[config.mk]
export PLATFORM = asap7
export DESIGN_NAME = muldiv_unit
export DESIGN_NICKNAME = d
export VERILOG_FILES = /design/src/rtl/muldiv_unit.sv
export SDC_FILE = /design/constraint.sdc
export NUM_CORES = 1
export LEC_CHECK = 0
export BUFFER_PORTS_ARGS = -buffer_cell BUFx2_ASAP7_75t_R
export CAP_MARGIN = 20
export CORE_MARGIN = 1
export CORE_UTILIZATION = 55
export CORNER = TC
export CTS_BUF_LIST = BUFx8_ASAP7_75t_R
export DETAILED_ROUTE_END_ITERATION = 12
export GPL_ROUTABILITY_DRIVEN = 0
export PLACE_DENSITY = 0.7
export SYNTH_ARGS = -nofsm -noshare
export SYNTH_HDL_FRONTEND = slang
export SYNTH_SLANG_ARGS = --single-unit
export TNS_END_PERCENT = 50
[constraint.sdc]
# times in ps, capacitances in fF
create_clock -name clk -period 1930 [get_ports clk]
set_input_delay 193 -clock clk [delete_from_list [all_inputs] [get_ports clk]]
set_output_delay 193 -clock clk [all_outputs]
set_load 2 [all_outputs]
[src/rtl/muldiv_unit.sv]
// muldiv_unit
// Iterative RV32M multiply/divide unit that sits beside the execute-stage ALU.
// One operation is accepted through a valid/ready handshake. It is computed
// over exactly 32 cycles, using shift-add for multiplies and restoring division
// for divides. The 32-bit result is then held until the consumer takes it.
//
// Ports:
//   clk        rising-edge clock
//   rst        asynchronous active-high reset
//   in_valid   operation presented on opA/opB/func
//   in_ready   unit can accept (IDLE only)
//   opA, opB   rs1 / rs2 operands
//   func       funct3 selecting MUL..REMU
//   out_valid  result valid (DONE)
//   out_ready  consumer takes result
//   out        result, held from fix-up until the next fix-up
//   busy       high while in CALC or DONE
module muldiv_unit #(
  parameter int XLEN = 32
) (
  input  logic            clk,
  input  logic            rst,
  input  logic            in_valid,
  output logic            in_ready,
  input  logic [XLEN-1:0] opA,
  input  logic [XLEN-1:0] opB,
  input  logic [2:0]      func,
  output logic            out_valid,
  input  logic            out_ready,
  output logic [XLEN-1:0] out,
  output logic            busy
);

  typedef enum logic [1:0] {
    IDLE = 2'd0,
    CALC = 2'd1,
    DONE = 2'd2
  } state_t;

  localparam logic [2:0] F_MUL    = 3'b000;
  localparam logic [2:0] F_MULH   = 3'b001;
  localparam logic [2:0] F_MULHSU = 3'b010;
  localparam logic [2:0] F_MULHU  = 3'b011;
  localparam logic [2:0] F_DIV    = 3'b100;
  localparam logic [2:0] F_DIVU   = 3'b101;
  localparam logic [2:0] F_REM    = 3'b110;
  localparam logic [2:0] F_REMU   = 3'b111;

  state_t            state, state_next;
  logic [4:0]        cnt;
  logic [2:0]        func_q;
  logic              sign_a, sign_b;
  logic              b_zero, div_ovf;
  logic [XLEN-1:0]   a_orig;
  logic [XLEN-1:0]   b_mag;
  // hi is the upper product half (multiply) or the partial remainder (divide);
  // q is the multiplier shifting out (multiply) or dividend/quotient (divide).
  logic [XLEN-1:0]   hi, q;

  logic              a_signed, b_signed;
  logic [XLEN-1:0]   a_mag_in, b_mag_in;
  logic [XLEN:0]     mul_sum;
  logic              div_ge;
  logic [XLEN-1:0]   div_diff;
  logic [XLEN-1:0]   step_hi, step_q;
  logic [2*XLEN-1:0] prod, prod_fix;
  logic [XLEN-1:0]   quot_fix, rem_fix;
  logic [XLEN-1:0]   result;

  assign in_ready  = (state == IDLE);
  assign out_valid = (state == DONE);
  assign busy      = (state != IDLE);

  // State register.
  always_ff @(posedge clk or posedge rst) begin
    if (rst) state <= IDLE;
    else     state <= state_next;
  end

  // Next-state logic: accept in IDLE, leave CALC after count 31, release on out_ready.
  always_comb begin
    state_next = state;
    case (state)
      IDLE:    if (in_valid) state_next = CALC;
      CALC:    if (cnt == 5'd31) state_next = DONE;
      DONE:    if (out_ready) state_next = IDLE;
      default: state_next = IDLE;
    endcase
  end

  // Operand conditioning at capture. Signed operands become magnitudes and
  // their signs are recorded for the fix-up stage.
  always_comb begin
    a_signed = (func == F_MULH) || (func == F_MULHSU) || (func == F_DIV) || (func == F_REM);
    b_signed = (func == F_MULH) || (func == F_DIV) || (func == F_REM);
    a_mag_in = (a_signed && opA[XLEN-1]) ? (~opA + 1'b1) : opA;
    b_mag_in = (b_signed && opB[XLEN-1]) ? (~opB + 1'b1) : opB;
  end

  // One iteration step. A multiply adds b to hi when the current multiplier bit
  // is set, then shifts {hi,q} right. A divide shifts the next dividend bit into
  // the remainder and subtracts b when it fits. The true difference is always
  // below b, so a 32-bit wrapped subtraction gives the exact remainder.
  always_comb begin
    mul_sum  = {1'b0, hi} + (q[0] ? {1'b0, b_mag} : '0);
    div_ge   = ({hi, q[XLEN-1]} >= {1'b0, b_mag});
    div_diff = {hi[XLEN-2:0], q[XLEN-1]} - b_mag;
    step_hi  = hi;
    step_q   = q;
    if (!func_q[2]) begin
      step_hi = mul_sum[XLEN:1];
      step_q  = {mul_sum[0], q[XLEN-1:1]};
    end else if (div_ge) begin
      step_hi = div_diff;
      step_q  = {q[XLEN-2:0], 1'b1};
    end else begin
      step_hi = {hi[XLEN-2:0], q[XLEN-1]};
      step_q  = {q[XLEN-2:0], 1'b0};
    end
  end

  // Sign fix-up and special cases, applied to the result of the final step.
  always_comb begin
    prod     = {step_hi, step_q};
    prod_fix = (sign_a ^ sign_b) ? (~prod + 1'b1) : prod;
    quot_fix = (sign_a ^ sign_b) ? (~step_q + 1'b1) : step_q;
    rem_fix  = sign_a ? (~step_hi + 1'b1) : step_hi;
    result   = '0;
    case (func_q)
      F_MUL:                     result = prod_fix[XLEN-1:0];
      F_MULH, F_MULHSU, F_MULHU: result = prod_fix[2*XLEN-1:XLEN];
      F_DIV:  result = b_zero ? '1 : (div_ovf ? {1'b1, {(XLEN-1){1'b0}}} : quot_fix);
      F_DIVU: result = b_zero ? '1 : step_q;
      F_REM:  result = b_zero ? a_orig : (div_ovf ? '0 : rem_fix);
      F_REMU: result = b_zero ? a_orig : step_hi;
      default: result = '0;
    endcase
  end

  // Datapath registers. Operands are captured on accept, iterated in CALC,
  // and out is loaded on the last CALC edge and then held.
  always_ff @(posedge clk or posedge rst) begin
    if (rst) begin
      cnt     <= '0;
      func_q  <= '0;
      sign_a  <= 1'b0;
      sign_b  <= 1'b0;
      b_zero  <= 1'b0;
      div_ovf <= 1'b0;
      a_orig  <= '0;
      b_mag   <= '0;
      hi      <= '0;
      q       <= '0;
      out     <= '0;
    end else begin
      case (state)
        IDLE: begin
          if (in_valid) begin
            cnt     <= '0;
            func_q  <= func;
            sign_a  <= a_signed && opA[XLEN-1];
            sign_b  <= b_signed && opB[XLEN-1];
            b_zero  <= (opB == '0);
            div_ovf <= (opA == {1'b1, {(XLEN-1){1'b0}}}) && (opB == '1);
            a_orig  <= opA;
            b_mag   <= b_mag_in;
            hi      <= '0;
            q       <= a_mag_in;
          end
        end
        CALC: begin
          hi  <= step_hi;
          q   <= step_q;
          cnt <= cnt + 5'd1;
          if (cnt == 5'd31) out <= result;
        end
        default: ;
      endcase
    end
  end

endmodule

[asap7_excerpts/config.mk]
# From asap7/config.mk (excerpt)
# The design's config.mk overrides what is set with ?=.
export DONT_USE_CELLS          = *x1p*_ASAP7* *xp*_ASAP7*
export DONT_USE_CELLS          += SDF* ICG*
export MIN_ROUTING_LAYER       ?= M2
export MIN_CLK_ROUTING_LAYER   ?= M4
export MAX_ROUTING_LAYER       ?= M7
[asap7_excerpts/tech.lef]
# From asap7/lef/asap7_tech_1x_201209.lef (excerpt)
LAYER M1
  TYPE ROUTING ;
  DIRECTION VERTICAL ;
  PITCH 0.036 ;
  WIDTH 0.018 ;
END M1
LAYER M2
  TYPE ROUTING ;
  DIRECTION HORIZONTAL ;
  WIDTH 0.018 ;
  PITCH 0.045 0.036 ;
END M2
LAYER M3
  TYPE ROUTING ;
  DIRECTION VERTICAL ;
  PITCH 0.036 ;
  WIDTH 0.018 ;
END M3
LAYER M4
  TYPE ROUTING ;
  DIRECTION HORIZONTAL ;
  PITCH 0.048 ;
  WIDTH 0.024 ;
END M4
LAYER M5
  TYPE ROUTING ;
  DIRECTION VERTICAL ;
  PITCH 0.048 ;
  WIDTH 0.024 ;
END M5
LAYER M6
  TYPE ROUTING ;
  DIRECTION HORIZONTAL ;
  PITCH 0.064 ;
  WIDTH 0.032 ;
END M6
LAYER M7
  TYPE ROUTING ;
  DIRECTION VERTICAL ;
  PITCH 0.064 ;
  WIDTH 0.032 ;
  TYPE ROUTING ;
  DIRECTION VERTICAL ;
END M7
# From asap7/lef/asap7sc7p5t_28_R_1x_220121a.lef (excerpt)
SITE asap7sc7p5t
  CLASS CORE ;
  SIZE 0.054 BY 0.270 ;
END asap7sc7p5t
[asap7_excerpts/setRC.tcl]
# From asap7/setRC.tcl (excerpt)
# kohm/um and fF/um, for estimates until the routed wires are extracted.
set_layer_rc -layer M2 -resistance 4.62311E-02 -capacitance 1.84542E-01
set_layer_rc -layer M3 -resistance 3.63251E-02 -capacitance 1.53955E-01
set_layer_rc -layer M4 -resistance 2.03083E-02 -capacitance 1.89434E-01
set_layer_rc -layer M5 -resistance 1.93005E-02 -capacitance 1.71593E-01
set_layer_rc -layer M6 -resistance 1.18619E-02 -capacitance 1.76146E-01
set_layer_rc -layer M7 -resistance 1.25311E-02 -capacitance 1.47030E-01
set_wire_rc -signal -resistance 3.23151E-02 -capacitance 1.73323E-01
set_wire_rc -clock -resistance 5.13971E-02 -capacitance 1.44549E-01
[asap7_excerpts/cells.lib]
/* An excerpt, not the whole library; the values are those that the flow read. Cells: for some kinds
   of gate, the type with the most instances after synthesis (run 1). It also covers part of the
   worst setup path after layout (run 1). Delay tables are given for some arcs of that path, cut to
   the rows and columns near its slews and loads. Of an arc's conditions, only those that set its
   delay on the path are kept. All files have the units and conditions of the first. Other cells,
   attributes and tables are omitted. */
/* asap7/lib/NLDM/asap7sc7p5t_AO_RVT_TT_nldm_211120.lib.gz */
library (asap7sc7p5t_AO_RVT_TT_nldm_211120) {
  delay_model : table_lookup;
  capacitive_load_unit (1,ff);
  leakage_power_unit : "1pW";
  time_unit : "1ps";
  voltage_unit : "1V";
  nom_temperature : 25;
  nom_voltage : 0.7;
  operating_conditions (PVT_0P7V_25C) {
    process : 1;
    temperature : 25;
    voltage : 0.7;
  }
  lu_table_template (delay_template_7x7_x1) {
    variable_1 : input_net_transition;
    variable_2 : total_output_net_capacitance;
  }
  cell (AO21x1_ASAP7_75t_R) {
    area : 0.08748;
    leakage_power () {
      value : 121.333;
    }
    pin (Y) {
      direction : output;
      function : "(A1 * A2) + (B)";
    }
    pin (A1) {
      direction : input;
      capacitance : 0.556025;
    }
    pin (A2) {
      direction : input;
      capacitance : 0.57002;
    }
    pin (B) {
      direction : input;
      capacitance : 0.570737;
    }
  }
  cell (AO33x2_ASAP7_75t_R) {
    area : 0.1458;
    pin (Y) {
      direction : output;
      function : "(A1 * A2 * A3) + (B1 * B2 * B3)";
      timing () {
        related_pin : "B1";
        timing_sense : positive_unate;
        timing_type : combinational;
        when : "(A1 * A2 * !A3 * B2 * B3)";
        cell_rise (delay_template_7x7_x1) {
          index_1 ("5, 10, 20");
          index_2 ("11.52, 23.04");
          values ( \
            "53.7223, 77.2004", \
            "55.0958, 78.5879", \
            "58.1113, 81.606" \
          );
        }
      }
    }
    pin (A1) {
      direction : input;
      capacitance : 0.492687;
    }
    pin (A2) {
      direction : input;
      capacitance : 0.428966;
    }
    pin (A3) {
      direction : input;
      capacitance : 0.462165;
    }
    pin (B1) {
      direction : input;
      capacitance : 0.525446;
    }
    pin (B2) {
      direction : input;
      capacitance : 0.467888;
    }
    pin (B3) {
      direction : input;
      capacitance : 0.489034;
    }
  }
}
/* asap7/lib/NLDM/asap7sc7p5t_INVBUF_RVT_TT_nldm_220122.lib.gz */
library (asap7sc7p5t_INVBUF_RVT_TT_nldm_211120) {
  cell (BUFx2_ASAP7_75t_R) {
    area : 0.0729;
    leakage_power () {
      value : 136.426;
    }
    pin (Y) {
      direction : output;
      function : "A";
    }
    pin (A) {
      direction : input;
      capacitance : 0.534279;
    }
  }
}
/* asap7/lib/NLDM/asap7sc7p5t_OA_RVT_TT_nldm_211120.lib.gz */
library (asap7sc7p5t_OA_RVT_TT_nldm_211120) {
  lu_table_template (delay_template_7x7_x1) {
    variable_1 : input_net_transition;
    variable_2 : total_output_net_capacitance;
  }
  cell (OA21x2_ASAP7_75t_R) {
    area : 0.10206;
    leakage_power () {
      value : 177.822;
    }
    pin (Y) {
      direction : output;
      function : "(A1 * B) + (A2 * B)";
    }
    pin (A1) {
      direction : input;
      capacitance : 0.554684;
    }
    pin (A2) {
      direction : input;
      capacitance : 0.584891;
    }
    pin (B) {
      direction : input;
      capacitance : 0.572654;
    }
  }
  cell (OA31x2_ASAP7_75t_R) {
    area : 0.2187;
    pin (Y) {
      direction : output;
      function : "(A1 * B1) + (A2 * B1) + (A3 * B1)";
      timing () {
        related_pin : "A2";
        timing_sense : positive_unate;
        timing_type : combinational;
        cell_rise (delay_template_7x7_x1) {
          index_1 ("5, 10, 20");
          index_2 ("1.44, 2.88");
          values ( \
            "25.9342, 29.8794", \
            "27.3955, 31.3509", \
            "30.4807, 34.4155" \
          );
        }
      }
    }
    pin (A1) {
      direction : input;
      capacitance : 0.881756;
    }
    pin (A2) {
      direction : input;
      capacitance : 0.886317;
    }
    pin (A3) {
      direction : input;
      capacitance : 1.06364;
    }
    pin (B1) {
      direction : input;
      capacitance : 0.5018;
    }
  }
}
/* asap7/lib/NLDM/asap7sc7p5t_SIMPLE_RVT_TT_nldm_211120.lib.gz */
library (asap7sc7p5t_SIMPLE_RVT_TT_nldm_211120) {
  lu_table_template (delay_template_7x7_x1) {
    variable_1 : input_net_transition;
    variable_2 : total_output_net_capacitance;
  }
  cell (AND2x2_ASAP7_75t_R) {
    area : 0.08748;
    leakage_power () {
      value : 149.786;
    }
    pin (Y) {
      direction : output;
      function : "(A * B)";
    }
    pin (A) {
      direction : input;
      capacitance : 0.483326;
    }
    pin (B) {
      direction : input;
      capacitance : 0.526322;
    }
  }
  cell (AND3x1_ASAP7_75t_R) {
    area : 0.08748;
    pin (Y) {
      direction : output;
      function : "(A * B * C)";
      timing () {
        related_pin : "B";
        timing_sense : positive_unate;
        timing_type : combinational;
        cell_rise (delay_template_7x7_x1) {
          index_1 ("40, 80");
          index_2 ("1.44, 2.88, 5.76");
          values ( \
            "34.1009, 40.6426, 52.5282", \
            "39.9638, 46.6283, 58.6928" \
          );
        }
      }
    }
    pin (A) {
      direction : input;
      capacitance : 0.589755;
    }
    pin (B) {
      direction : input;
      capacitance : 0.553015;
    }
    pin (C) {
      direction : input;
      capacitance : 0.55229;
    }
  }
  cell (NAND2x1_ASAP7_75t_R) {
    area : 0.08748;
    pin (Y) {
      direction : output;
      function : "(!A) + (!B)";
      timing () {
        related_pin : "A";
        timing_sense : negative_unate;
        timing_type : combinational;
        cell_rise (delay_template_7x7_x1) {
          index_1 ("40, 80, 160");
          index_2 ("2.88, 5.76");
          values ( \
            "32.1452, 43.7216", \
            "43.9521, 58.3469", \
            "60.5689, 80.4883" \
          );
        }
      }
    }
    pin (A) {
      direction : input;
      capacitance : 0.990183;
    }
    pin (B) {
      direction : input;
      capacitance : 0.990331;
    }
  }
  cell (OR3x1_ASAP7_75t_R) {
    area : 0.08748;
    pin (Y) {
      direction : output;
      function : "(A) + (B) + (C)";
      timing () {
        related_pin : "C";
        timing_sense : positive_unate;
        timing_type : combinational;
        cell_rise (delay_template_7x7_x1) {
          index_1 ("40, 80, 160");
          index_2 ("11.52, 23.04, 46.08");
          values ( \
            "67.0239, 112.446, 203.179", \
            "73.158, 118.585, 209.32", \
            "81.0515, 126.735, 217.438" \
          );
        }
      }
    }
    pin (A) {
      direction : input;
      capacitance : 0.591509;
    }
    pin (B) {
      direction : input;
      capacitance : 0.553062;
    }
    pin (C) {
      direction : input;
      capacitance : 0.553348;
    }
  }
  cell (XNOR2x2_ASAP7_75t_R) {
    area : 0.16038;
    leakage_power () {
      value : 236.537;
    }
    pin (Y) {
      direction : output;
      function : "(A * B) + (!A * !B)";
      timing () {
        related_pin : "B";
        timing_sense : positive_unate;
        timing_type : combinational;
        when : "A";
        cell_rise (delay_template_7x7_x1) {
          index_1 ("160, 320");
          index_2 ("1.44, 2.88, 5.76");
          values ( \
            "52.2915, 56.4018, 63.1445", \
            "66.4744, 71.0558, 78.2856" \
          );
        }
      }
    }
    pin (A) {
      direction : input;
      capacitance : 0.972655;
    }
    pin (B) {
      direction : input;
      capacitance : 0.940348;
    }
  }
}
### After elaboration in Yosys (flattened, before gate mapping)

Index checks and enable logic that the tools add are counted.

| cells by class | value |
|---|---|
| bitwise logic cells | 6 |
| add/subtract/negate cells | 8 |
| equality and inequality tests | 19 |
| reductions and logical operators | 18 |
| muxes and demuxes | 27 |
| magnitude comparators | 1 |

Operators with widths:

| operator | count |
|---|---|
| 2-to-1 mux 32 bit | 16 |
| one-hot mux 32 bit (6 select lines) | 1 |
| adder 32 x 1 -> 32 bit, second input constant | 4 |
| NOT 32 bit | 4 |
| one-hot mux 32 bit (2 select lines) | 2 |
| adder 64 x 1 -> 64 bit, second input constant | 1 |
| equality test 32 bit, second input constant | 2 |
| 2-to-1 mux 64 bit | 1 |
| NOT 64 bit | 1 |
| adder 32 x 32 -> 33 bit | 1 |
| >= comparator 33 x 32 -> 1 bit | 1 |
| zero test 32 bit | 1 |
| subtractor 32 bit | 1 |
| equality test 3 bit, second input constant | 6 |
| one-hot mux 5 bit (2 select lines) | 1 |
| equality test 3 x 2 -> 1 bit, second input constant | 3 |
| equality test 3 x 1 -> 1 bit, second input constant | 2 |
| 2-to-1 mux 2 bit | 3 |
| one-hot mux 2 bit (3 select lines) | 1 |
| AND reduction 2 bit | 3 |
| adder 5 x 1 -> 5 bit, second input constant | 1 |
| equality test 5 bit, second input constant | 1 |
| logical OR 1 bit | 5 |
| 2-to-1 mux 5 bit | 1 |
| other kinds (12) | 16 |

| storage, ports and cells | value |
|---|---|
| word-level logic and storage cells | 91 |
| register bits | 174 |

### Depth between registers and ports, before layout

Gate-level depths: netlist (run 1).

| logic depth | value |
|---|---|
| depth in word-level cells | 9 |
| gate-level depth with buffers | 24 |

### Worst setup path before layout (run 1)

Ideal clock, no wire load.

| timing | value |
|---|---|
| path kind | register -> register |
| start point | reg q[0] |
| end point | reg out[22] |
| stages on the path, launching flop included | 25 |
| buffers on the path | 8 |
| arrival | 798.2 ps |
| data required time | 1,903.0 ps |
| setup time | 27.0 ps |
| slack | 1,104.9 ps |
| cell sequence | DFFASRHQNx1 -> BUFx2 -> BUFx2 -> BUFx2 -> BUFx2 -> BUFx2 -> BUFx2 -> OR2x2 -> FAx1 -> INVx1 -> OR4x1 -> OA21x2 -> AO221x1 -> OA211x2 -> XNOR2x2 -> NAND2x1 -> OA21x2 -> BUFx2 -> AND4x1 -> AND4x2 -> BUFx3 -> AO21x1 -> XNOR2x2 -> OA21x2 -> OAI22x1 |

| between the ends | value |
|---|---|
| longest elaborated chain between the ends | 9 |
| elaborated cells between the ends (all ways) | 19 |
| classes of those cells | add/sub (4); mux (12); bitwise (3) |

RTL lines:

| what | line | source |
|---|---|---|
| start: declaration | 58 | `logic [XLEN-1:0] hi, q;` |
| start signal: assignment | 168 | `q <= a_mag_in;` |
| start signal: assignment | 173 | `q <= step_q;` |
| 2-to-1 mux 32 bit | 105 | `mul_sum = {1'b0, hi} + (q[0] ? {1'b0, b_mag} : '0);` |
| adder 32 x 32 -> 33 bit | 105 |  |
| 2-to-1 mux 32 bit | 110 | `if (!func_q[2]) begin` |
| NOT 32 bit | 127 | `rem_fix = sign_a ? (~step_hi + 1'b1) : step_hi;` |
| adder 32 x 1 -> 32 bit | 127 |  |
| 2-to-1 mux 32 bit | 127 |  |
| 2-to-1 mux 32 bit (2 in series) | 134 | `F_REM: result = b_zero ? a_orig : (div_ovf ? '0 : rem_fix);` |
| one-hot mux 32 bit (6 select lines) (*) | 129 | `case (func_q)` |
| end signal: assignment | 175 | `if (cnt == 5'd31) out <= result;` |
| end: declaration | 30 | `output logic [XLEN-1:0] out,` |

Every way passes the cells marked *; elsewhere a longest branch is shown, timed or not.
A chain may end at the register's enable or synchronous reset.

### Worst setup path after layout (run 1)

| timing | value |
|---|---|
| start point | reg b_mag[14] |
| end point | reg out[30] |

| between the ends | value |
|---|---|
| longest elaborated chain between the ends | 9 |
| elaborated cells between the ends (all ways) | 23 |
| classes of those cells | add/sub (5); order compare (1); mux (14); bitwise (3) |

RTL lines:

| what | line | source |
|---|---|---|
| start: declaration | 55 | `logic [XLEN-1:0] b_mag;` |
| start signal: assignment | 166 | `b_mag <= b_mag_in;` |
| 2-to-1 mux 32 bit (tied with other cells) | 105 |  |
| adder 32 x 32 -> 33 bit (tied with other cells) | 105 |  |
| 2-to-1 mux 32 bit | 110 |  |
| NOT 32 bit, on equally long branches | 127, 126 |  |
| adder 32 x 1 -> 32 bit, on equally long branches | 127, 126 |  |
| 2-to-1 mux 32 bit, on equally long branches | 127, 126 |  |
| 2-to-1 mux 32 bit, on equally long branches (2 in series) | 134, 132 |  |
| one-hot mux 32 bit (6 select lines) (*) | 129 |  |

Marks and branches as above.

### The excerpt's cells in the synthesized netlist (run 1)

Instances and area:

| cell type | count | area (µm²) |
|---|---|---|
| AO21x1 | 230 | 20.120 |
| OA21x2 | 218 | 22.249 |
| BUFx2 | 204 | 14.872 |
| XNOR2x2 | 202 | 32.397 |
| AND2x2 | 178 | 15.571 |
| NAND2x1 | 166 | 14.522 |
| AND3x1 | 115 | 10.060 |
| OR3x1 | 110 | 9.623 |
| OA31x2 | 20 | 4.374 |
| AO33x2 | 5 | 0.729 |
| types not in the excerpt (37) | 1,299 | 191.435 |
| all cells | 2,747 | 335.952 |

### Slew, load and delay along the final worst setup path (run 1)

With extracted wires. A load is pins plus wire; the timer also models wire resistance, so a delay can differ from the table's value at that load.

| launch | value |
|---|---|
| path kind | register -> register |
| clock arrival at the launching flip-flop | 71.7 ps |

Arcs:

| cell type | pins | edge in and out | wire delay to the input (ps) | slew at the input (ps) | fanout | load (fF) | arc delay (ps) | output arrival (ps) |
|---|---|---|---|---|---|---|---|---|
| DFFASRHQNx1 | CLK -> QN | rise -> rise | 0.0 | 19.4 | 20 | 18.38 | 133.3 | 205.0 |
| XNOR2x2 | B -> Y | rise -> rise | 2.5 | 179.5 | 5 | 3.36 | 59.2 | 266.8 |
| AND4x1 | D -> Y | rise -> rise | 0.2 | 24.4 | 5 | 4.26 | 49.3 | 316.3 |
| AND3x1 | B -> Y | rise -> rise | 0.8 | 46.3 | 6 | 4.86 | 49.6 | 366.6 |
| AND3x1 | A -> Y | rise -> rise | 0.4 | 50.0 | 1 | 0.62 | 32.0 | 399.1 |
| AO33x2 | B1 -> Y | rise -> rise | 0.0 | 12.6 | 14 | 15.02 | 60.8 | 459.9 |
| OR3x1 | C -> Y | rise -> rise | 2.2 | 79.5 | 23 | 20.50 | 102.1 | 564.2 |
| AOI221x1 | A1 -> Y | rise -> fall | 4.7 | 198.4 | 3 | 2.25 | 69.0 | 637.9 |
| NAND2x1 | A -> Y | fall -> rise | 0.3 | 76.0 | 4 | 3.36 | 45.0 | 683.2 |
| AND4x1 | D -> Y | rise -> rise | 0.3 | 50.6 | 4 | 3.24 | 48.3 | 731.9 |
| AND4x2 | C -> Y | rise -> rise | 0.4 | 38.5 | 15 | 14.25 | 71.4 | 803.7 |
| AND2x2 | A -> Y | rise -> rise | 2.9 | 77.0 | 2 | 1.83 | 33.1 | 839.7 |
| AND3x1 | A -> Y | rise -> rise | 0.1 | 15.1 | 1 | 1.05 | 26.3 | 866.2 |
| OA31x2 | A2 -> Y | rise -> rise | 0.1 | 16.1 | 1 | 1.16 | 28.5 | 894.8 |
| OA31x2 | A3 -> Y | rise -> rise | 0.0 | 13.3 | 1 | 0.64 | 25.2 | 920.1 |

| end of the path | value |
|---|---|
| arrival | 920.1 ps |
| data required time | 1,984.1 ps |
| slack | 1,064.0 ps |

==> results.txt, run 1 <==
The flow ran to the end, and the final reports show no timing, DRC or antenna violations. The endpoint required time on the critical path is 1984 ps. The die covers 714 sq um. Averaged over all synthesized cells, the footprint is 0.122 sq um. The maximum number of pins on one net before global-route repair is 110. The ratio of cells with drive above 1 in the final layout came out at 37.7%.

The prevailing post-synth register cell is DFFASRHQNx1_ASAP7_75t_R. For the worst setup path, the data arrival time is 920 ps. Summing every instance area after synthesis gives 336 sq um. The worst setup path is captured at a flop. Using the TritonRoute via totals, the vias-per-cell ratio works out to 9.52.

The number of endpoints with negative hold slack in the final report is 0. The share of Yosys cell area claimed by the top area cell type is 19.6%. The area taken by flip-flops and latches came out at 66.0 sq um. Clock tree synthesis selected as its root buffer the cell BUFx8_ASAP7_75t_R. The number of warnings printed during yosys synthesis is 1. The highest attainable clock frequency is 1150 MHz. STA classifies the critical path startpoint as a flop. The setup clock skew after layout is 7.28 ps. The number of buffers inserted to repair setup after CTS is 0. The clock period minus final worst setup slack came out at 866 ps.

The detailed-route via count came out at 28,900. After the last flow step, the layout net total stands at 2,917. The first global-routing pass estimated 14.8 mm of wire. The multi-input logic area came out at 247 sq um. For this run, the detailed router's first-pass iteration total came to 5. The tool flagged a number of max-cap violations equal to 0. The worst setup path is of the flop to flop kind.

The number of gates resized after cts is 0. The number of buffers added by the clock tree synthesis step is 17. After synthesis, the cell types taking the most area are DFFASRHQNx1_ASAP7_75t_R (20%), XNOR2x2_ASAP7_75t_R (9.6%), OA21x2_ASAP7_75t_R (6.6%). From bottom edge to top edge, the die measures 26.7 um. Dividing the detail-routed wire length by the instance count gives 3.35 um. The final worst-path cycle share came out at 44.9%.

The total routing resource utilization after global routing is 16.9%. The CTS tree is built. The wire-length estimate of the detail-placed layout is 7.71 mm. The number of global-route vias before repair is 24,800.

The maximum clock insertion buffer count is 2. In this run the tightest slew margin relative to its limit is 3.11%. The number of buffers inserted by port buffering came out at 105. The CTS H-tree depth is 4. The area growth from synthesis to final layout came out at 3.29%. The number of endpoints failing setup at the final stage is 0. The wire length reported by the detailed router is 10.2 mm. For this run the aggregate overflow at the end of global routing stands at 0. The worst-case register-to-register setup slack is 1064 ps.

For the final routed database, the setup TNS stands at 0 ps. The final worst-path setup slack is 1064 ps. The initial DRC count came out at 908.

The region available for standard cell placement spans 606 sq um. The number of antenna cells inserted came out at 0. The count of final max-slew check failures came out at 0. The clock sink count came out at 174. In this run, synthesis produced a sequential element count of 174.

The largest area contributor in the netlist is DFFASRHQNx1_ASAP7_75t_R. Synthesis produced 2,747 cells. The clock edge transition at the registers on the reported setup and hold paths came out at 20 ps. In this run the worst hold path is classified as flop to flop. The share of async-settable or async-resettable flops after synthesis is 100%. The number of antenna-violating nets in the routed design is 0.

Setup repair after global routing left no endpoint under its margin. Of the synthesized area, sequential elements account for 19.6%. The count of distinct cell types in the synthesized netlist came out at 47.

The layout filler cell count came out at 3,342. The effective utilization at floorplan came out at 55.4%. The clock network latency to the later pin of the worst-skew pair came out at 74 ps.

The number of remaining DRC errors came out at 0. The number of core rows came out at 91. The die boundary width came out at 26.7 um.

The maximum fanout along the worst path came out at 23. The top cell types in the final layout, fill and taps aside, are AO21x1_ASAP7_75t_R (230), OA21x2_ASAP7_75t_R (218), XNOR2x2_ASAP7_75t_R (202). Leaving out fill and tap cells, the most frequent cell in the layout is AO21x1_ASAP7_75t_R. The hold-fix buffer count after cts came out at 0. The number of placed I/O pins is 106. At the pin with the least slew margin, the transition time is 310 ps. The setup slack at placement came out at 1087 ps.
final timing paths:
path                                   end  depth (start not counted)      start
min in group asynchronous         b_mag[1]                          2        rst
worst min-delay path                out[5]                          1     out[5]
max in group asynchronous       a_orig[25]                          4        rst
worst max register to register     out[30]                         14  b_mag[14]
worst max-delay path               out[30]                         14  b_mag[14]
worst min register to register      out[5]                          1     out[5]
registers in the layout, indices dropped and copies added (netlist names), 2 cells and up:
register / count
cnt: 5
func_q: 3
hi: 32
a_orig: 32
q: 32
out: 32
b_mag: 32
state: 2
layout make-up:
cell class,instances,share of cell area [%]
clock inverter,15,0.517
clock buffer,17,0.857
timing repair buffer,122,2.70
sequential,174,19.0
tap,182,1.53
tie,174,2.19
multi-input combinational,2205,71.3
inverter,150,1.91
cells in the mapped netlist (3+ instances only):
cell	n
BUFx2_ASAP7_75t_R	204
NOR3x1_ASAP7_75t_R	20
OA22x2_ASAP7_75t_R	17
NOR2x1_ASAP7_75t_R	103
AO33x2_ASAP7_75t_R	5
MAJx2_ASAP7_75t_R	27
INVx1_ASAP7_75t_R	150
AO221x1_ASAP7_75t_R	59
AND3x1_ASAP7_75t_R	115
AOI211x1_ASAP7_75t_R	16
AOI22x1_ASAP7_75t_R	18
AND4x1_ASAP7_75t_R	69
XOR2x2_ASAP7_75t_R	45
OAI21x1_ASAP7_75t_R	88
AND2x2_ASAP7_75t_R	178
OA33x2_ASAP7_75t_R	5
OA31x2_ASAP7_75t_R	20
AND5x1_ASAP7_75t_R	31
NAND3x1_ASAP7_75t_R	10
BUFx3_ASAP7_75t_R	12
NAND2x1_ASAP7_75t_R	166
AOI221x1_ASAP7_75t_R	8
OA21x2_ASAP7_75t_R	218
DFFASRHQNx1_ASAP7_75t_R	174
XNOR2x2_ASAP7_75t_R	202
AO21x1_ASAP7_75t_R	230
AO222x2_ASAP7_75t_R	3
OAI22x1_ASAP7_75t_R	27
OR2x2_ASAP7_75t_R	105
AO32x1_ASAP7_75t_R	41
OR5x1_ASAP7_75t_R	30
OR4x1_ASAP7_75t_R	57
OA211x2_ASAP7_75t_R	61
OR3x1_ASAP7_75t_R	110
AOI21x1_ASAP7_75t_R	59
AO211x2_ASAP7_75t_R	11
AO22x1_ASAP7_75t_R	23
AO31x2_ASAP7_75t_R	18
cell families after synthesis:
kind of cell             count (synthesis)  synth area share (%)
AO/OA/AOI/OAI                          930                  32.8
XOR/XNOR                               247                  11.8
adder cells (fa/ha/maj)                 29                  1.18
buffers and inverters                  367                  6.73
flip-flops                             174                  19.6
other                                    1                0.0130
AND/OR/NAND/NOR                        999                  27.9
per-layer routing:
metal	part of all wire (%)	vias to the layer above	track usage, %	routed length [um]
M2	34	15900	39.6	3440
M1	-	10000	-	-
M4	16	246	6.40	1650
M6	0.27	0	0.440	28
M3	47	2714	32.9	4800
M7	0	-	0	0
M5	2.7	12	3.51	277
per-stage QoR:
step	hold slack [ps]	util, %	std cells	area [sq um]
3_3_place_gp	57.6	56.4	3007	342
5_1_grt	58.5	57.2	3039	347
4_1_cts	57.3	57.2	3039	347
6_report	56.8	57.2	3039	347
3_5_place_dp	57.8	56.4	3007	342
2_1_floorplan	54.7	-	2920	344
critical path: stages (launching register included):
cell and delay [ps]:
DFFASRHQNx1_ASAP7_75t_R 133, XNOR2x2_ASAP7_75t_R 59, AND4x1_ASAP7_75t_R 49, AND3x1_ASAP7_75t_R 50, AND3x1_ASAP7_75t_R 32, AO33x2_ASAP7_75t_R 61, OR3x1_ASAP7_75t_R 102, AOI221x1_ASAP7_75t_R 69
NAND2x1_ASAP7_75t_R 45, AND4x1_ASAP7_75t_R 48, AND4x2_ASAP7_75t_R 71, AND2x2_ASAP7_75t_R 33, AND3x1_ASAP7_75t_R 26, OA31x2_ASAP7_75t_R 29, OA31x2_ASAP7_75t_R 25
Power of run 1 is not shown: default switching activity piles up to over one toggle a cycle in this logic, so the estimate is an artifact.
==> run 2: changes to the inputs <==
--- a/config.mk
+++ b/config.mk
@@ -5,6 +5,7 @@
 export SDC_FILE = /design/constraint.sdc
 export NUM_CORES = 1
 export LEC_CHECK = 0
+export ABC_AREA = 1
 export BUFFER_PORTS_ARGS = -buffer_cell BUFx2_ASAP7_75t_R
 export CAP_MARGIN = 20
 export CORE_MARGIN = 1
@@ -13,7 +14,7 @@
 export CTS_BUF_LIST = BUFx8_ASAP7_75t_R
 export DETAILED_ROUTE_END_ITERATION = 12
 export GPL_ROUTABILITY_DRIVEN = 0
-export PLACE_DENSITY = 0.7
+export PLACE_DENSITY = 0.73
 export SYNTH_ARGS = -nofsm -noshare
 export SYNTH_HDL_FRONTEND = slang
 export SYNTH_SLANG_ARGS = --single-unit
==> constraint.sdc (replaced) <==
# times in ps, capacitances in fF
create_clock -name clk -period 730 [get_ports clk]
set_input_delay 73 -clock clk [delete_from_list [all_inputs] [get_ports clk]]
set_output_delay 73 -clock clk [all_outputs]
set_load 2 [all_outputs]
==> run 2 against run 1 <==
Via count rose by 1.8%. Clock-buffer cell count rose by 1. Die area rose by 5.8%. Synthesized area rose by 6.3%. Final cell count rose by 20%. Design area rose by 8.8%. Routed wire length rose by 2.0%.
==> results.txt, run 2 <==
The run finished with clean final reports. The ratio of cells with drive above 1 in the final layout came out at 19.8% (-18 points). The effective utilization at floorplan came out at 55.3% (-0.090 points). The clock sink count is 174 (unchanged).

The max-capacitance violation count came out at 0 (unchanged). The count of distinct cell types in the synthesized netlist came to 43 (-8.5%). The total of flip-flops plus latches after synthesis is 174 (unchanged). The hold-fix buffer count after cts is 0 (unchanged). The maximum clock insertion buffer count came out at 2 (unchanged). The most frequent standard cell in the layout excluding fill and tap cells is NOR2x1_ASAP7_75t_R. The share of Yosys cell area claimed by the top area cell type came out at 18.5% (-1.2 points). The number of buffers inserted by port buffering came to 105 (unchanged).

The initial DRC count came to 642 (-29%). The core box area is 646 sq um (+6.5%). The count of final max-slew check failures is 0 (unchanged). The signal arrival time at the worst endpoint is 753 ps (-167 ps). Among all cell types in the netlist, the one instantiated most often is NOR2x1_ASAP7_75t_R. The detailed-route via count is 29,500 (+1.8%). The wire length reported by the detailed router is 10.4 mm (+2.0%). The area taken by flip-flops and latches came to 66.0 sq um (unchanged). The layout filler cell count came out at 3,591 (+7.5%). The die span in y came out at 27.5 um (+2.9%).

The type of the worst setup path is flop to flop. The number of buffers inserted to repair setup after CTS is 0 (unchanged). The multi-input logic area is 259 sq um (+4.9%).

The CTS H-tree depth came to 4 (unchanged). The sequential-to-total area share from yosys stat is 18.5% (-1.2 points). The prevailing post-synth register cell is DFFASRHQNx1_ASAP7_75t_R. The path type of the worst min-delay path is primary input to flop. The number of core rows was 94 (+3.3%). The area growth from synthesis to final layout is 5.77%. The highest attainable clock frequency is 1420 MHz (+23%). The post-route cell area came to 378 sq um (+8.8%).

The setup clock skew after layout is 13.1 ps (+5.77 ps). The worst setup path is captured at a flop. Of all cell types, the one taking the most synthesized area is DFFASRHQNx1_ASAP7_75t_R. The number of global-route vias before repair was 26,000 (+4.7%). The number of endpoints with negative hold slack in the final report was 0 (unchanged).

The average vias per placed instance is 8.06 (-15%). The number of remaining DRC errors is 0 (unchanged). The maximum fanout along the worst path is 28 (+22%). The number of endpoints failing setup at the final stage came out at 0 (unchanged). Setup repair after global routing left no endpoint under its margin.

The total global routing overflow was 0 (unchanged). The clock edge transition at the registers on the reported setup and hold paths came out at 24 ps (+4 ps). The share of async-settable or async-resettable flops after synthesis is 100% (unchanged).

The number of warnings printed during yosys synthesis was 1 (unchanged). The die boundary width is 27.5 um (+2.9%). The worst setup path is launched from a flop. After synthesis, the cell types taking the most area are DFFASRHQNx1_ASAP7_75t_R (18%), NOR2x1_ASAP7_75t_R (12%), OAI21x1_ASAP7_75t_R (10%). The cell area reported after detailed placement was 372 sq um (+8.6%). The master cell of the clock root buffer is BUFx8_ASAP7_75t_R. The worst slew slack as a fraction of its limit is 21.6% (+18 points).

The transition time at the pin with the least slew margin was 251 ps (-59.2 ps). The layout net count is 3,483 (+19%). The number of antenna cells inserted came out at 0 (unchanged). The die area came out at 755 sq um (+5.8%).

TritonCTS built the clock tree. The clock network latency to the later pin of the worst-skew pair is 79 ps (+5 ps). The per-instance average area after synthesis is 0.111 sq um (-9.2%).

The maximum number of pins on one net before global-route repair came out at 135 (+23%). The number of gates resized after cts is 0 (unchanged). The clock period minus final worst setup slack came out at 702 ps (-164 ps). The post-detailed-route wirelength per cell was 2.84 um (-15%). The number of buffers added by the clock tree synthesis step came out at 17 (unchanged).

The endpoint required time on the critical path came out at 781 ps (-1203 ps). The total routing resource utilization after global routing is 16.3% (-0.57 points). The number of antenna-violating nets in the routed design came out at 0 (unchanged).

The wire length of the first global-routing pass is 15.2 mm (+2.9%). The half-perimeter wire length of the detailed placement result was 8.47 mm (+9.9%). The number of placed I/O pins is 106 (unchanged). The final total negative setup slack came out at 0 ps (unchanged).

The top cell types in the final layout, fill and taps aside, are NOR2x1_ASAP7_75t_R (498), INVx1_ASAP7_75t_R (414), NAND2x1_ASAP7_75t_R (401). The synthesized instance count is 3,215 (+17%). The number of search-and-repair iterations in the first detailed-routing pass is 4 (-1). The post-synth design cell area is 357 sq um (+6.3%). Counting instances in the post-synthesis netlist gives the leading cell types as NOR2x1_ASAP7_75t_R (498), INVx1_ASAP7_75t_R (418), NAND2x1_ASAP7_75t_R (401). The final worst-path cycle share is 96.2% (+51 points).
run 2: cell types whose count changed in the layout (fill, tap and decap cells not counted), sizes merged, moves of 118 or more:
cell   previous run  this run
OAI21            88       312
XNOR2           202        42
OA21            218       100
XOR2             45       167
NOR2            103       512
AOI21            59       290
NAND2           166       418
INV             163       437
run 2: path summary, 6_finish.rpt:
kind	from	endpoint	slack [ps]	cells past startpoint
min in group asynchronous	rst	b_mag[10]	19	2
worst max register to register	q[0]	out[30]	28	22
max in group asynchronous	rst	out[20]	452	4
worst min-delay path	opA[11]	a_orig[11]	13	2
worst max-delay path	q[0]	out[30]	28	22
worst min register to register	q[1]	q[1]	56	1
run 2: logic make-up after synthesis:
group / share of synthesized area [%]
AO/OA/AOI/OAI: 32.4
XOR/XNOR: 9.42
adder cells (fa/ha/maj): 0.114
buffers and inverters: 8.87
flip-flops: 18.5
other: 0.0122
AND/OR/NAND/NOR: 30.7
run 2: through the flow:
stage	worst slack [ps]	instances	hold slack, ps	utilization [%]
floorplan	133	3388	54.6	-
global placement	60.9	3626	56.2	57.6
detailed placement	49.2	3626	56.8	57.6
CTS	47.3	3657	11.3	58.4
global route	13.7	3658	8.48	58.5
finish	27.7	3658	12.9	58.5
run 2: routing by layer:
| layer | wire (um) | GRT usage [%] |
|---|---|---|
| M2 | 3480 | 37.7 |
| M3 | 4930 | 32.3 |
| M4 | 1730 | 6.58 |
| M5 | 239 | 2.97 |
| M6 | 17 | 0.172 |
| M7 | 0 | 0 |
run 2: layout make-up:
class	instances	area share, %
clock inverters	13	0.602
tie cells	174	2.02
flip-flops and latches	174	17.5
multi-input cells	2454	68.7
clock buffers	18	0.834
well taps	236	1.82
inverters	429	5.03
repair buffers	160	3.55
run 2: worst max-delay path: stages (launching register included):
cell and delay [ps]:
DFFASRHQNx1_ASAP7_75t_R 89, BUFx10_ASAP7_75t_R 45, NOR2x1_ASAP7_75t_R 42, XOR2x2_ASAP7_75t_R 52, NOR2x1_ASAP7_75t_R 23, NAND2x1_ASAP7_75t_R 33, NOR2x1_ASAP7_75t_R 17, NAND2x1_ASAP7_75t_R 24
AOI21x1_ASAP7_75t_R 31, OAI21x1_ASAP7_75t_R 28, INVx1_ASAP7_75t_R 14, NAND2x1_ASAP7_75t_R 14, NAND2x1_ASAP7_75t_R 16, NAND2x1_ASAP7_75t_R 42, NOR2x2_ASAP7_75t_R 26, NAND2x1_ASAP7_75t_R 23
NOR2x1_ASAP7_75t_R 21, NAND2x1_ASAP7_75t_R 23, OAI21x1_ASAP7_75t_R 17, AND2x2_ASAP7_75t_R 33, OAI21x1_ASAP7_75t_R 14, NAND2x1_ASAP7_75t_R 12, AOI21x1_ASAP7_75t_R 15
Power of run 2 is left out for the same reason.
==> run 3: changes to the inputs <==
--- a/config.mk
+++ b/config.mk
@@ -12,6 +12,7 @@
 export CORE_UTILIZATION = 55
 export CORNER = TC
 export CTS_BUF_LIST = BUFx8_ASAP7_75t_R
+export CTS_CLUSTER_DIAMETER = 8
 export DETAILED_ROUTE_END_ITERATION = 12
 export GPL_ROUTABILITY_DRIVEN = 0
 export PLACE_DENSITY = 0.73
==> constraint.sdc (replaced) <==
# times in ps, capacitances in fF
create_clock -name clk -period 730 [get_ports clk]
set_input_delay 73 -clock clk [delete_from_list [all_inputs] [get_ports clk]]
set_output_delay 73 -clock clk [all_outputs]
set_load 10 [all_outputs]
==> run 3 against run 2 <==
Die area unchanged. Utilization up 0.061 points. Critical path type unchanged. Register-to-register slack better by 2 ps. Non-clock buffer count up 1. Final cell count about the same. Clock skew down 4.0 ps. Critical endpoint is now out[28]. Critical path depth down 1. Maximum frequency up 0.30%. Design area up 0.10%.
==> results.txt, run 3 (synthesized netlist as in run 2, its figures left out) <==
The wire length reported by the detailed router is 10.4 mm (+0.26%). The count of placed standard cells including taps came out at 3,626 (unchanged). The depth of the worst register-to-register path is 21 (-4.5%).

The number of core rows is 94 (unchanged). The half-perimeter wire length of the detailed placement result came to 8.50 mm (+0.37%). The die span in y came out at 27.5 um (unchanged). The die boundary width is 27.5 um (unchanged). The number of antenna-violating nets in the routed design came out at 0 (unchanged). The post-detailed-route wirelength per cell came out at 2.85 um (+0.20%). TritonCTS built the clock tree.

The number of buffers inserted by port buffering is 105 (unchanged). The final worst-path cycle share came out at 95.9% (-0.28 points). The M3 wirelength from detailed routing is 4.94 mm (+0.18%). In the layout the commonest cells are NOR2x1_ASAP7_75t_R (498), INVx1_ASAP7_75t_R (415), NAND2x1_ASAP7_75t_R (401).

The total global routing overflow is 0 (unchanged). The worst setup path is captured at a flop. The cell at the slowest stage of the critical path is DFFASRHQNx1_ASAP7_75t_R. The die area came out at 755 sq um (unchanged). On the critical path the largest part of the delay comes from simple AND/OR/NAND/NOR gates. The hold-fix buffer count after cts was 0 (unchanged). The number of placed I/O pins came to 106 (unchanged).

The number of buffers inserted to repair setup after CTS came to 0 (unchanged). The highest attainable clock frequency was 1430 MHz (+0.30%). The initial DRC count came to 644 (+0.31%). The type of the worst setup path is flop to flop. The maximum clock insertion buffer count was 2 (unchanged). The number of remaining DRC errors came out at 0 (unchanged).

The maximum number of pins on one net before global-route repair is 135 (unchanged). The instance count on the critical path came out at 21 (-4.5%). Leaving out fill and tap cells, the most frequent cell in the layout is NOR2x1_ASAP7_75t_R. The count of final max-slew check failures is 0 (unchanged). The CTS H-tree depth came out at 4 (unchanged). The number of antenna cells inserted came out at 0 (unchanged). The maximum fanout along the worst path came out at 15 (-46%).

The M4 routed wirelength came to 1.77 mm (+2.2%). The setup clock skew after layout is 9.10 ps (-3.96 ps). The core box area came out at 646 sq um (unchanged). The total routing resource utilization after global routing is 16.4% (+0.090 points). CTS placed an instance of BUFx8_ASAP7_75t_R at the clock tree root. The wire length of the first global-routing pass is 15.3 mm (+0.65%). The number of endpoints failing setup at the final stage was 0 (unchanged). The cell area reported after detailed placement was 372 sq um (unchanged).

The clock period minus final worst setup slack is 700 ps (-2.08 ps). The clock sink count came out at 174 (unchanged). The transition time at the pin with the least slew margin came to 262 ps (+11.1 ps). The min-delay analysis places its worst path in the category primary input to asynchronous set/reset pin. The max-capacitance violation count is 0 (unchanged). The endpoint required time on the critical path is 781 ps (about the same). The cell that appears most often on the critical path is OAI21x1_ASAP7_75t_R. The worst slew slack as a fraction of its limit came out at 18.1% (-3.5 points). The final total negative setup slack came out at 0 ps (unchanged).

The flow ran to the end, and the final reports show no timing, DRC or antenna violations. Walking the worst path, the cells encountered are XNOR2x1 -> NAND2x2 -> NOR2x1 -> NAND2x2 -> NOR2x1 -> AOI21x1 -> OAI21x1 -> NOR2x2 -> BUFx6f -> OAI21x1 -> OAI21x1 -> INVx1 -> NAND2x1 -> NOR2x1 -> NAND2x1 -> NOR2x1 -> AOI21x1 -> OAI21x1 -> OAI21x1 -> NAND2x1 -> AOI21x1. The ratio of cells with drive above 1 in the final layout is 19.9% (about the same).

The detailed-route via count is 29,600 (+0.61%). Setup repair after global routing left no endpoint under its margin. The maximum single-stage delay on the critical path was 94 ps (+5 ps).

The routed length on M2 came out at 3.45 mm (-0.92%). The number of buffers added by the clock tree synthesis step is 17 (unchanged). The effective utilization at floorplan is 55.3% (unchanged). The final non-filler cell total is 3,660 (+0.055%). The average vias per placed instance came out at 8.10 (+0.55%). The clock edge transition at the registers on the reported setup and hold paths is 23 ps (about the same). The number of search-and-repair iterations in the first detailed-routing pass came out at 5 (+1). The area growth from synthesis to final layout came out at 5.88%. The number of gates resized after cts is 0 (unchanged).

The count of buffering cells on the critical path with inverters included came out at 2 (unchanged). The signal arrival time at the worst endpoint came out at 751 ps (-2 ps). The layout net count is 3,484 (+0.029%). The setup slack at placement came out at 51.7 ps (+2.45 ps).

The number of endpoints with negative hold slack in the final report is 0 (unchanged). The post-route cell area was 378 sq um (+0.10%). The type of origin of the critical path is a flop.

The final worst-path setup slack came out at 29.8 ps (+2.08 ps). The number of global-route vias before repair came to 26,000 (+0.34%). The clock network latency to the later pin of the worst-skew pair is 74 ps (-4 ps).
-- run 3: changes by cell type in the layout (fill, tap and decap cells not counted), sizes merged --
cell     previous run  this run
CKINVDC             5         4
INV               437       440
-- run 3: final timing paths --
kind,from,to,slack (ps)
hold / removal,rst,b_mag[10],17
min in group clk,opA[11],a_orig[11],18
setup reg to reg,b_mag[23],out[28],30
max in group asynchronous,rst,out[7],491
setup / recovery,b_mag[23],out[28],30
hold reg to reg,q[2],q[2],56
-- run 3: stage by stage --
step | hold WS, ps | utilization (%)
after floorplan | 54.6 | -
after global placement | 56.2 | 57.6
after detailed placement | 56.8 | 57.6
after CTS | 11.8 | 58.4
after global routing | 12.5 | 58.6
final | 17.2 | 58.6
-- run 3: cell type report --
cell class | instances | area, sq um
Tap cell | 236 | 6.88
Inverter | 429 | 19.0
Clock buffer | 17 | 2.97
Clock inverter | 15 | 2.41
Sequential cell | 174 | 66.0
Tie cell | 174 | 7.61
Timing Repair Buffer | 161 | 13.8
Fill cell | 3595 | 267
Multi-Input combinational cell | 2454 | 259
-- run 3: per-layer routing --
metal	vias up	part of all wire, %	track usage, %
M7	-	0	0
M6	0	0.029	0
M5	6	2.6	3.24
M4	226	17	5.74
M3	2722	47	32.2
M2	16000	33	38.9
M1	10700	-	-
Power of run 3 is left out for the same reason.
